### src/rtl/div32_seq.sv
// Sequential unsigned restoring divider: one quotient bit per clock with a start/done handshake.
// Results are registered and held until the next done pulse.
module div32_seq #(
  parameter int unsigned WIDTH = 32
) (
  input  logic             clk,
  input  logic             reset,
  input  logic             start,
  input  logic [WIDTH-1:0] a,
  input  logic [WIDTH-1:0] b,
  output logic [WIDTH-1:0] quotient,
  output logic [WIDTH-1:0] remainder,
  output logic             busy,
  output logic             done,
  output logic             div_by_zero
);

  localparam int unsigned CW = $clog2(WIDTH) + 1;
  localparam logic [CW-1:0] LastCount = CW'(WIDTH - 1);

  localparam logic [1:0] StIdle = 2'd0;
  localparam logic [1:0] StCalc = 2'd1;
  localparam logic [1:0] StFin  = 2'd2;
  localparam logic [1:0] StDz   = 2'd3;

  logic [1:0]       state_q, state_d;
  logic [WIDTH-1:0] rem_q, rem_d;
  logic [WIDTH-1:0] dvd_q, dvd_d;
  logic [WIDTH-1:0] dvs_q, dvs_d;
  logic [CW-1:0]    count_q, count_d;
  logic [WIDTH-1:0] quot_q, quot_d;
  logic [WIDTH-1:0] rmdr_q, rmdr_d;
  logic             done_q, done_d;
  logic             dz_q, dz_d;

  logic [WIDTH:0]   rem_shift;
  logic [WIDTH:0]   trial;

  always_comb begin
    state_d   = state_q;
    rem_d     = rem_q;
    dvd_d     = dvd_q;
    dvs_d     = dvs_q;
    count_d   = count_q;
    quot_d    = quot_q;
    rmdr_d    = rmdr_q;
    dz_d      = dz_q;
    done_d    = 1'b0;
    rem_shift = {rem_q, dvd_q[WIDTH-1]};
    // rem < divisor, so the shifted value is < 2*divisor and the sign lands in trial[WIDTH].
    trial     = rem_shift - {1'b0, dvs_q};

    case (state_q)
      StIdle: begin
        if (start) begin
          dvd_d   = a;
          dvs_d   = b;
          rem_d   = '0;
          count_d = '0;
          state_d = (b == '0) ? StDz : StCalc;
        end
      end
      StCalc: begin
        if (!trial[WIDTH]) begin
          rem_d = trial[WIDTH-1:0];
          dvd_d = {dvd_q[WIDTH-2:0], 1'b1};
        end else begin
          rem_d = rem_shift[WIDTH-1:0];
          dvd_d = {dvd_q[WIDTH-2:0], 1'b0};
        end
        count_d = count_q + CW'(1);
        if (count_q == LastCount) begin
          state_d = StFin;
        end
      end
      StFin: begin
        quot_d  = dvd_q;
        rmdr_d  = rem_q;
        dz_d    = 1'b0;
        done_d  = 1'b1;
        state_d = StIdle;
      end
      StDz: begin
        // Dividend was parked in the shift register; report it as the remainder.
        quot_d  = '1;
        rmdr_d  = dvd_q;
        dz_d    = 1'b1;
        done_d  = 1'b1;
        state_d = StIdle;
      end
      default: begin
        state_d = StIdle;
      end
    endcase
  end

  always_ff @(posedge clk) begin
    if (reset) begin
      state_q <= StIdle;
      rem_q   <= '0;
      dvd_q   <= '0;
      dvs_q   <= '0;
      count_q <= '0;
      quot_q  <= '0;
      rmdr_q  <= '0;
      done_q  <= 1'b0;
      dz_q    <= 1'b0;
    end else begin
      state_q <= state_d;
      rem_q   <= rem_d;
      dvd_q   <= dvd_d;
      dvs_q   <= dvs_d;
      count_q <= count_d;
      quot_q  <= quot_d;
      rmdr_q  <= rmdr_d;
      done_q  <= done_d;
      dz_q    <= dz_d;
    end
  end

  assign quotient    = quot_q;
  assign remainder   = rmdr_q;
  assign busy        = (state_q == StCalc);
  assign done        = done_q;
  assign div_by_zero = dz_q;

endmodule
### config.mk
export PLATFORM = asap7
export DESIGN_NAME = div32_seq
export DESIGN_NICKNAME = d
export VERILOG_FILES = /design/src/rtl/div32_seq.sv
export SDC_FILE = /design/constraint.sdc
export NUM_CORES = 1
export LEC_CHECK = 0
export CAP_MARGIN = 20
export CORE_MARGIN = 0.75
export CORE_UTILIZATION = 60
export CORNER = BC
export CTS_CLUSTER_SIZE = 16
export DETAILED_ROUTE_END_ITERATION = 7
export DONT_BUFFER_PORTS = 1
export GPL_TIMING_DRIVEN = 1
export PLACE_DENSITY = 0.81
export SYNTH_ARGS = -nofsm -noshare
export SYNTH_HDL_FRONTEND = slang
export SYNTH_SLANG_ARGS = --single-unit
### constraint.sdc
# times in ps, capacitances in fF
create_clock -name clk -period 770 [get_ports clk]
set_input_delay 77 -clock clk [delete_from_list [all_inputs] [get_ports clk]]
set_output_delay 77 -clock clk [all_outputs]
set_load 2 [all_outputs]
# After elaboration in Yosys (flattened, before gate mapping)
# Index checks and enable logic that the tools add are counted.
# op_classes
n_addsub	2
eq_ne	6
n_mux	16
n_reduce_logical	8
# ops
cell	count
$pmux W32 S2	4
$mux W32	3
$sub A33 B32 Y33	1
$logic_not A32 Y1	1
$pmux W6 S2	1
$add A6 B1 Y6 const B	1
$eq A6 B5 Y1 const B	1
$mux W2	3
$mux W6	1
$pmux W2 S3	1
$reduce_and A2 Y1	3
$eq A2 B2 Y1 const B	2
$reduce_bool A2 Y1	2
$eq A2 B1 Y1 const B	1
$logic_not A2 Y1	1
$mux W1	2
$ne A2 B1 Y1 const B	1
$ne A2 B2 Y1 const B	1
$pmux W1 S2	1
$reduce_or A2 Y1	1
# totals
regBits	170
elab_cells	41

# Logic depth before layout (Yosys ltp)
# Gate-level depths: netlist of run 1.
# logic_depth
depth_word	4
ltp_mapped	13
mapped_depth_nobuf	12

# Worst setup path before layout of run 1
# OpenSTA, ideal clock, no wires.
# synth_timing
path_type	reg2reg
from	register dvs_q[0]
to	register rem_q[7]
setup_time_ps	15.1
arrival_time_ps	313.0
required_time_ps	754.9
slack_ps	441.8
stages_incl_launch_ff	14
path_buffers	1
period_less_slack_ps	328.2
path_cell_list	DFFHQNx1 INVx1 NAND2x1 FAx1 MAJx2 OA211x2 OA31x2 OA31x2 OAI21x1 AO221x1 XOR2x2 BUFx4f AND2x2 OA31x2
# synth_between
elab_chain_len	3
# synth_lines
item	line_no	text
start, declared	29	logic [WIDTH-1:0] dvs_q, dvs_d;
start signal, assigned	112	dvs_q <= dvs_d;
$sub A33 B32 Y33	51	trial = rem_shift - {1'b0, dvs_q};
$mux W32	64	if (!trial[WIDTH]) begin
$pmux W32 S2	53	case (state_q)
end signal, assigned	110	rem_q <= rem_d;
end, declared	27	logic [WIDTH-1:0] rem_q, rem_d;
# Every way passes these cells.
# A chain may end at the register's enable or synchronous reset.

# Worst setup path after layout of run 1
# layout_timing
from	register dvs_q[0]
to	register rem_q[26]
# Same word-level chain as after synthesis.

==> results.md, run 1 <==
- Status: finished clean
- Critical path data required time: between 800 and 900 ps
- Antenna Cells: 0
- Max-slew headroom: 18.5%
- Layout net count: approximately 1200
- HPWL Detailed: 2.11 mm
- Wire length after detailed routing: between 2 and 3 mm
- Setup TNS: 0 ps
- Portion of synthesized cell area occupied by the leading cell type: between 30% and 40%
- Grt ovf: 0
- Average size of a mapped cell: roughly 0.13 sq um
- Average via count per standard cell: 8.40
- Slew at the pin closest to its max-slew limit: approximately 260 ps
- Data arrival, critical path: 456 ps
- Launching element type of the critical path: register
- Total standard cell area after synthesis: between 100 and 150 sq um
- Number of synthesized register bits: 170
- Count of standard-cell rows: between 50 and 60
- Number of violations of the max-capacitance limit: 0
- Root buffer cell: BUFx4_ASAP7_75t_R
- Antenna viol nets, final: 0
- Global placement routability congestion: 0.636
- Synth top cells by count: 170 x DFFHQNx1_ASAP7_75t_R, 153 x INVx1_ASAP7_75t_R, 122 x NAND2x1_ASAP7_75t_R, 115 x OA211x2_ASAP7_75t_R, 94 x AND2x2_ASAP7_75t_R
- Count of unique library cells instantiated by Yosys: 39
- Non-Filler Instances: 1217
- Count of instances resized after the clock tree is built: 0
- Area added between synthesis and finish: 3.48%
- Share of cells above drive strength 1: approximately a third
- Leakage power figure: ~0.10 uW
- M4 Wirelength: 454 um
- Die Ht: about 17 um
- Length of routed M3 wiring: about 1.3 mm
- Hold slack final: 17.8 ps
- Share of flip-flops with an asynchronous set or reset after synthesis: 0%
- Cell type with the largest total area after synthesis: DFFHQNx1_ASAP7_75t_R
- CTS buffer count: 17
- Warning count from the yosys run: 1
- Vias after detailed routing: around 10000
- Setup crit end kind: register
- Clock tree from TritonCTS: built
- Worst Path Max Fanout: 51
- Final Cycle Share: 52.3%
- Main area contributors after synthesis: DFFHQNx1_ASAP7_75t_R 34%, OA211x2_ASAP7_75t_R 9.2%, NAND2x1_ASAP7_75t_R 7.3%
- Count of H-tree levels built during CTS: 4
- Worst IR drop on VDD: approximately 2900 uV
- Maximum buffer depth of the clock tree: 2
- Main synth FF type: DFFHQNx1_ASAP7_75t_R
- DR pass1 iterations: 4
- Routed M2 length: about 1.1 mm
- Clock edge transition at the registers on the reported setup and hold paths: about 14 ps
- Die footprint: 291 sq um
- Number of buffers inserted by hold repair at cts: 0
- Vias in the first global route: approximately 9000
- Remaining design rule violation count: 0
- Share of synthesized area occupied by flip-flops and latches: between 30 and 40%
- Instance count of the mapped netlist: roughly 1100
- Starting utilization of the core area: about three fifths
- Setup CP Type: register to register
- Standard cell core area: between 200 and 250 sq um
- Fraction of power spent switching nets: between 20% and 30%
- Clock insertion delay at the later pin of the skew report: roughly 65 ps
- Most numerous cell in the Yosys netlist: DFFHQNx1_ASAP7_75t_R
- Final count of negative-setup-slack endpoints: 0
- Peak Freq: around 2.5 GHz
- Number of cells after detailed placement: ~1200
- P_int: roughly 640 uW
- Die extent in x: between 15 and 20 um
- Avg WL per Cell: ~2.4 um
- Clock Sinks: between 150 and 200
- Post-Synthesis Net Count: approximately 1200
- Setup repair bufs after CTS: 0
- Fin crit period: between 400 and 500 ps
- Global-route wire length before repair: 4.55 mm
- Sw power: 271 uW
- Port Buf Inserts: 0
- Number of ports placed on the die boundary: approximately 130
- Final number of max-transition violations: 0
- Part of the power in registers: a little over two fifths
- Largest net degree at the start of global routing: between 70 and 80
- Overall routing resource usage: between 10 and 15%
- Share of total power in combinational logic: between 20% and 30%
- Clock Power Share: about 37%
- Final-report hold violation count: 0
- Pwr dens: 6070 nW/um^2
- RSZ-0062 raised after global routing: no
- Kind of path behind the tightest hold check: input pin to register
- Final worst clock skew: ~5.3 ps
- Starting DRT DRC Count: between 300 and 400
-- worst max-delay path: stages, from the launching register on --
cell and delay [ps]:
DFFHQNx1_ASAP7_75t_R 50, INVx1_ASAP7_75t_R 14, NAND2x1_ASAP7_75t_R 13, FAx1_ASAP7_75t_R 23, MAJx2_ASAP7_75t_R 27, OA211x2_ASAP7_75t_R 26
OA31x2_ASAP7_75t_R 19, OA31x2_ASAP7_75t_R 21, OAI21x1_ASAP7_75t_R 16, AO221x1_ASAP7_75t_R 30, XOR2x2_ASAP7_75t_R 87, OR3x1_ASAP7_75t_R 24
AO32x1_ASAP7_75t_R 18
-- cells by family after synthesis --
kind of cell    share of synthesized area (%)
buf+inv                                  8.92
xor+xnor                                 6.42
compound gates                           29.7
flops                                    34.1
simple gates                             18.9
fa+ha+maj                                1.95
-- area by class of cell --
cell class,instances,area [sq um]
well taps,114,3.32
multi-input cells,742,82.9
clock inverters,11,2.68
fillers,1182,88.9
clock buffers,21,4.75
repair buffers,5,0.437
flip-flops and latches,170,49.6
inverters,154,6.77
-- state kept, by name, summed over array words and instances (netlist names) --
| register | count |
|---|---|
| div_by_zero | 1 |
| count_q | 6 |
| state_q | 2 |
| dvd_q | 32 |
| remainder | 32 |
| dvs_q | 32 |
| quotient | 32 |
| rem_q | 32 |
| done | 1 |
-- worst paths after layout --
check        cells past startpoint        start  slack (ps)           to
max reg2reg                     12     dvs_q[0]         367    rem_q[26]
min reg2reg                      1  div_by_zero          43  div_by_zero
min                              1        reset          18     dvd_q[6]
max                             12     dvs_q[0]         367    rem_q[26]
-- through the flow --
stage | power, uW | instance area, sq um | util (%) | setup slack, ps
final | 914 | 150 | 62.8 | 367
after global routing | 933 | 150 | 62.8 | 359
after detailed placement | 580 | 143 | 59.7 | 371
after CTS | 913 | 150 | 62.8 | 375
after floorplan | 570 | 145 | - | 442
after global placement | 579 | 143 | 59.7 | 375
-- cells in the final DEF (no fill, tap or decap), types with 16 or more instances in the layout --
| master | instances |
|---|---|
| BUFx10_ASAP7_75t_R | 16 |
| INVx1_ASAP7_75t_R | 152 |
| NAND2x1_ASAP7_75t_R | 121 |
| XNOR2x2_ASAP7_75t_R | 49 |
| AND2x2_ASAP7_75t_R | 94 |
| AO32x1_ASAP7_75t_R | 28 |
| DFFHQNx1_ASAP7_75t_R | 170 |
| AO221x1_ASAP7_75t_R | 36 |
| OA211x2_ASAP7_75t_R | 115 |
| AO21x1_ASAP7_75t_R | 70 |
| AND3x1_ASAP7_75t_R | 19 |
| MAJx2_ASAP7_75t_R | 20 |
| OR3x1_ASAP7_75t_R | 32 |
| OAI21x1_ASAP7_75t_R | 29 |
| AOI211x1_ASAP7_75t_R | 32 |
| OR2x2_ASAP7_75t_R | 16 |
-- per-layer routing --
layer  vias up  global-route usage [%]  part of all wire (%)
M1        3865                       -                     -
M2        5497                    30.8                    38
M3         764                    21.9                    44
M4         100                    4.52                    15
M5           0                    2.91                   3.2
M6           0                       0                     0
M7           -                       0                     0
-- power by group through the flow --
stage               clock network, uW  logic, uW  registers, uW
CTS                               342        183            388
floorplan                           0        178            392
global placement                    0        181            398
global route                      352        192            389
finish                            342        184            388
detailed placement                  0        182            399
(Power assumes the default switching activity.)
==> inputs of run 2 (changes only) <==
==> constraint.sdc (replaced) <==
# times in ps, capacitances in fF
create_clock -name clk -period 407 [get_ports clk]
set_input_delay 40.7 -clock clk [delete_from_list [all_inputs] [get_ports clk]]
set_output_delay 40.7 -clock clk [all_outputs]
set_load 2 [all_outputs]
==> results.md, run 2 (synthesis gave the netlist of run 1 again) <==
- Setup TNS: 0 ps
- Count of H-tree levels built during CTS: 4
- Count of standard-cell rows: between 50 and 60
- Layout Cell Area excl Fill: around 160 sq um
- Max-slew headroom: between 30% and 40%
- Die footprint: approximately 290 sq um
- RSZ-0062 raised after global routing: no
- Number of ports placed on the die boundary: roughly 130
- Setup CP Type: register to register
- Wire length after detailed routing: 3.05 mm
- Share of cells above drive strength 1: roughly two fifths
- Commonest non-fill, non-tap cell in the layout: DFFHQNx1_ASAP7_75t_R
- Launching element type of the critical path: register
- Fin crit period: about 370 ps
- Final number of max-transition violations: 0
- Vias after detailed routing: between 10000 and 15000
- Sw power: between 500 and 600 uW
- Part of the power in registers: 41.7%
- Clock tree from TritonCTS: built
- Peak Freq: 2.74 GHz
- HPWL Detailed: 2.13 mm
- Antenna Cells: 0
- Status: finished clean
- Critical path data required time: ~460 ps
- Global placement routability congestion: between 0.6 and 0.7
- Clock Power Share: between 30% and 40%
- Root buffer cell: BUFx4_ASAP7_75t_R
- Port Buf Inserts: 0
- Starting utilization of the core area: roughly three fifths
- Top library cells by usage in the layout, fill and taps aside: 170 x DFFHQNx1_ASAP7_75t_R, 152 x INVx1_ASAP7_75t_R, 121 x NAND2x1_ASAP7_75t_R
- Die Ht: about 17 um
- Starting DRT DRC Count: between 300 and 400
- Layout net count: approximately 1300
- Standard cell core area: approximately 240 sq um
- Final-report hold violation count: 0
- Clock edge transition at the registers on the reported setup and hold paths: between 10 and 15 ps
- Placement Cell Area: 144 sq um
- Count of instances resized after the clock tree is built: 0
- Number of violations of the max-capacitance limit: 0
- Maximum buffer depth of the clock tree: 2
- Pwr dens: around 11000 nW/um^2
- Final Cycle Share: about nine tenths
- Share of total power in combinational logic: 21.7%
- Avg WL per Cell: ~2.3 um
- Largest net degree at the start of global routing: 78
- Leakage power figure: 0.106 uW
- Worst IR drop on VDD: roughly 5100 uV
- Hold slack final: between 2 and 2.5 ps
- Routed M2 length: ~1.2 mm
- Antenna viol nets, final: 0
- M4 Wirelength: ~420 um
- CTS buffer count: 17
- DR pass1 iterations: 4
- Global-route wire length before repair: 4.74 mm
- Slew at the pin closest to its max-slew limit: roughly 220 ps
- P_int: roughly 1200 uW
- Area added between synthesis and finish: 8.90%
- Setup crit end kind: register
- Length of routed M3 wiring: 1.39 mm
- Grt ovf: 0
- Die extent in x: approximately 17 um
- Data arrival, critical path: 418 ps
- Overall routing resource usage: roughly an eighth
- Number of cells after detailed placement: between 1000 and 1500
- Non-Filler Instances: approximately 1300
- Average via count per standard cell: a little over 8
- Final count of negative-setup-slack endpoints: 0
- Final worst clock skew: 5.09 ps
- Fraction of power spent switching nets: about 30%
- Post-layout total power: 1760 uW
- Remaining design rule violation count: 0
- Clock Sinks: 170
- Vias in the first global route: between 9000 and 10000
- Kind of path behind the tightest hold check: input pin to register
- Clock insertion delay at the later pin of the skew report: around 64 ps
- Worst Path Max Fanout: 20
-- run 2: worst paths after layout --
kind                  to        start  slack, ps  cells past startpoint
max            rem_q[19]     dvs_q[0]         42                     13
min           state_q[1]        b[20]          2                      3
max reg2reg    rem_q[19]     dvs_q[0]         42                     13
min reg2reg  div_by_zero  div_by_zero         44                      1
-- run 2: through the flow --
| step | setup slack, ps | util (%) |
|---|---|---|
| floorplan | 78.8 | - |
| global placement | 48.3 | 60.1 |
| detailed placement | 42.9 | 60.1 |
| CTS | 45.0 | 66.1 |
| global route | 34.7 | 66.1 |
| finish | 41.9 | 66.1 |
-- run 2: repair_timing --
| action | CTS | global route |
|---|---|---|
| hold buffers | 98 | 2 |
| setup buffers | 0 | 0 |
| hold endpoints to repair | 83 | 2 |
-- run 2: critical path, cell delays in order (launching register included) --
cell	delay (ps)
DFFHQNx1_ASAP7_75t_R	50
INVx1_ASAP7_75t_R	14
NAND2x1_ASAP7_75t_R	13
FAx1_ASAP7_75t_R	22
MAJx2_ASAP7_75t_R	28
OA211x2_ASAP7_75t_R	26
OA31x2_ASAP7_75t_R	19
OA31x2_ASAP7_75t_R	21
OAI21x1_ASAP7_75t_R	15
AO221x1_ASAP7_75t_R	31
XOR2x2_ASAP7_75t_R	48
BUFx6f_ASAP7_75t_R	27
OR3x1_ASAP7_75t_R	15
AO32x1_ASAP7_75t_R	18
-- run 2: metal layers --
layer	GRT usage [%]	share of wire, %
M7	0	0
M6	0	0
M5	2.37	2.5
M4	4.04	14
M3	23.9	45
M2	31.8	38
-- run 2: power by group through the flow --
| stage | logic (uW) | registers [uW] | clock network [uW] |
|---|---|---|---|
| floorplan | 337 | 741 | 0 |
| global placement | 340 | 753 | 0 |
| detailed placement | 342 | 754 | 0 |
| CTS | 378 | 734 | 645 |
| global route | 396 | 737 | 665 |
| finish | 381 | 734 | 645 |
-- run 2: layout make-up --
cell class,instances,area (sq um)
clock buffers,21,4.75
clock inverters,11,2.51
fillers,1245,81.1
inverters,154,6.77
multi-input cells,742,82.9
flip-flops and latches,170,49.6
well taps,114,3.32
repair buffers,111,8.49
==> inputs of run 3 (changes only) <==
--- a/config.mk
+++ b/config.mk
@@ -5,8 +5,8 @@
 export SDC_FILE = /design/constraint.sdc
 export NUM_CORES = 1
 export LEC_CHECK = 0
+export ABC_AREA = 1
 export CAP_MARGIN = 20
-export CORE_MARGIN = 0.75
 export CORE_UTILIZATION = 60
 export CORNER = BC
 export CTS_CLUSTER_SIZE = 16
@@ -14,6 +14,7 @@
 export DONT_BUFFER_PORTS = 1
 export GPL_TIMING_DRIVEN = 1
 export PLACE_DENSITY = 0.81
+export REMOVE_ABC_BUFFERS = 1
 export SYNTH_ARGS = -nofsm -noshare
 export SYNTH_HDL_FRONTEND = slang
 export SYNTH_SLANG_ARGS = --single-unit
==> results.md, run 3 <==
- Status: finished clean
- Die extent in x: ~19 um
- Cell chain of the critical path: INVx1 > FAx1 > INVx1 > OAI21x1 > AOI21x1 > NAND2x1 > AOI21x1 > OAI21x1 > NAND3x2 > NAND2x2 > NAND2x1 > NAND2x1 > AOI21x1
- Commonest non-fill, non-tap cell in the layout: INVx1_ASAP7_75t_R
- Final Cycle Share: 87.1%
- Sw power: about 2100 uW
- Cell type with the largest total area after synthesis: DFFHQNx1_ASAP7_75t_R
- Count of H-tree levels built during CTS: 4
- Setup CP Type: register to register
- Portion of synthesized cell area occupied by the leading cell type: 30.1%
- Clock Sinks: between 150 and 200
- Fraction of power spent switching nets: 49.8%
- Final-report hold violation count: 0
- Main area contributors after synthesis: DFFHQNx1_ASAP7_75t_R 30%, AOI21x1_ASAP7_75t_R 12%, NAND2x1_ASAP7_75t_R 9.2%
- Instance count of the mapped netlist: between 1000 and 1500
- Standard cell core area: roughly 270 sq um
- Count of standard-cell rows: just over 60
- Grt ovf: 0
- Warning count from the yosys run: 1
- Leakage power figure: 0.115 uW
- Main synth FF type: DFFHQNx1_ASAP7_75t_R
- Startpoint of the worst register-to-register path: rem_q[0]
- Clock tree from TritonCTS: built
- Number of violations of the max-capacitance limit: 0
- Starting DRT DRC Count: just under 200
- Wire length after detailed routing: about 3.4 mm
- Non-Filler Instances: around 1600
- FF-to-FF End: rem_q[23]
- Total standard cell area after synthesis: approximately 160 sq um
- Critical path data required time: about 460 ps
- P_int: 2140 uW
- Data arrival, critical path: a little over 400 ps
- Top cell family by delay on the critical path: simple AND/OR/NAND/NOR gates
- Part of the power in registers: between 20% and 30%
- Setup WS pre-CTS: 69.0 ps
- Maximum buffer depth of the clock tree: 2
- Clock edge transition at the registers on the reported setup and hold paths: 16 ps
- Worst IR drop on VDD: 14500 uV
- HPWL Detailed: ~2.5 mm
- Die footprint: roughly 340 sq um
- Final worst clock skew: 5.17 ps
- Layout net count: 1553
- Global placement routability congestion: around 0.6
- Die Ht: approximately 19 um
- Final count of negative-setup-slack endpoints: 0
- Clock insertion delay at the later pin of the skew report: roughly 65 ps
- WP buf/inv: 2
- Clock Power Share: 15.1%
- Number of instances on the worst hold path: 4
- Largest net degree at the start of global routing: between 60 and 70
- DR pass1 iterations: 4
- Avg WL per Cell: ~2.1 um
- Antenna viol nets, final: 0
- Root buffer cell: BUFx4_ASAP7_75t_R
- Area added between synthesis and finish: 8.05%
- Number of cells after detailed placement: ~1500
- Number of ports placed on the die boundary: between 100 and 150
- Top library cells by usage in the layout, fill and taps aside: 230 x INVx1_ASAP7_75t_R, 175 x AOI21x1_ASAP7_75t_R, 174 x NAND2x1_ASAP7_75t_R
- Setup crit end kind: register
- Fin crit period: between 300 and 400 ps
- Slew at the pin closest to its max-slew limit: 150 ps
- Antenna Cells: 0
- Share of total power in combinational logic: ~65%
- Max-slew headroom: between 50% and 60%
- Share of cells above drive strength 1: about 25%
- Global-route wire length before repair: 5.41 mm
- Startpoint of the lowest-slack hold path: a[16]
- Kind of path behind the tightest hold check: input pin to register
- Pwr dens: about 24000 nW/um^2
- FF-to-FF setup slack: around 52 ps
- Overall routing resource usage: between 10% and 20%
- Count of unique library cells instantiated by Yosys: 28
- Worst min-delay path endpoint: dvd_q[16]
- Average via count per standard cell: approximately 7.4
- Remaining design rule violation count: 0
- Launching element type of the critical path: register
- Share of synthesized area occupied by flip-flops and latches: a little under a third
- Number of synthesized register bits: 170
- Delay of the slowest cell on the worst path: about 53 ps
- Synth top cells by count: 232 x INVx1_ASAP7_75t_R, 175 x AOI21x1_ASAP7_75t_R, 174 x NAND2x1_ASAP7_75t_R, 170 x DFFHQNx1_ASAP7_75t_R, 157 x AO21x1_ASAP7_75t_R
- Worst Path Max Fanout: 19
- Number of cells on the worst reg-to-reg path: 13
- Most numerous cell in the Yosys netlist: INVx1_ASAP7_75t_R
- Port Buf Inserts: 0
- Average size of a mapped cell: 0.115 sq um
- Peak Freq: roughly 2.8 GHz
- Worst setup slack after layout: about 52 ps
- RSZ-0062 raised after global routing: no
- Share of flip-flops with an asynchronous set or reset after synthesis: 0%
- Vias in the first global route: about 11000
- CTS buffer count: 17
- Final number of max-transition violations: 0
- CP max stage cell: DFFHQNx1_ASAP7_75t_R
- Starting utilization of the core area: 60.5%
- Vias after detailed routing: around 12000
run 3: changes by cell type after synthesis, moves of 56 or more:
cell                 before  now
AOI21x1_ASAP7_75t_R       7  175
AND2x2_ASAP7_75t_R       94   31
NOR2x1_ASAP7_75t_R       10  132
OA211x2_ASAP7_75t_R     115   51
OA21x2_ASAP7_75t_R       14   70
INVx1_ASAP7_75t_R       153  232
AO21x1_ASAP7_75t_R       70  157
run 3: worst max-delay path by stage:
stage | end | cells past startpoint | startpoint
3_5_place_dp | rem_q[21] | 13 | rem_q[0]
2_1_floorplan | state_q[1] | 6 | state_q[1]
3_3_place_gp | rem_q[18] | 13 | rem_q[0]
5_1_grt | rem_q[24] | 13 | rem_q[0]
6_report | rem_q[23] | 13 | rem_q[0]
4_1_cts | rem_q[24] | 13 | rem_q[0]
run 3: logic make-up after synthesis:
family | Yosys count | synth area share (%)
AO/OA/AOI/OAI | 519 | 33.4
AND/OR/NAND/NOR | 369 | 20.5
buffers and inverters | 314 | 9.84
flip-flops | 170 | 30.1
XOR/XNOR | 62 | 6.05
adder cells (fa/ha/maj) | 1 | 0.124
run 3: per-stage QoR:
stage	setup TNS [ps]	total power [uW]	cell area, sq um	util (%)	hold WS [ps]
6_report	0	4250	178	65.4	0.824
5_1_grt	0	4390	178	65.4	0.0876
4_1_cts	0	4250	177	65.0	0.0501
3_5_place_dp	0	3580	164	60.3	45.7
3_3_place_gp	0	3560	164	60.3	44.8
2_1_floorplan	-17808	3330	159	-	35.4
run 3: worst min-delay path: stages:
cell and delay [ps]:
BUFx2_ASAP7_75t_R 11, NOR2x1_ASAP7_75t_R 7, AO21x1_ASAP7_75t_R 12, AOI21x1_ASAP7_75t_R 6
run 3: power groups by stage:
stage / combinational, uW / clock, uW / sequential [uW]
finish: 2740 / 641 / 868
global route: 2850 / 659 / 873
CTS: 2740 / 643 / 868
detailed placement: 2690 / 0 / 889
global placement: 2680 / 0 / 888
floorplan: 2450 / 0 / 884
run 3: routing by layer:
metal / part of all wire (%) / routed length, um / track usage (%)
M4: 11 / 362 / 3.03
M2: 36 / 1250 / 27.6
M3: 50 / 1720 / 25.7
M7: 0 / 0 / 0
M6: 0 / 0 / 0
M5: 2.7 / 93 / 2.09
run 3: layout make-up:
class / count / area (sq um)
fillers: 1352 / 94.2
well taps: 122 / 3.56
clock buffers: 20 / 4.36
multi-input cells: 951 / 99.0
repair buffers: 110 / 8.59
flip-flops and latches: 170 / 49.6
clock inverters: 12 / 2.54
inverters: 235 / 10.4
run 3: repair_timing:
item,in CTS,in global routing
hold endpoints to repair,99,14
hold buffers,80,14
setup buffers,0,0
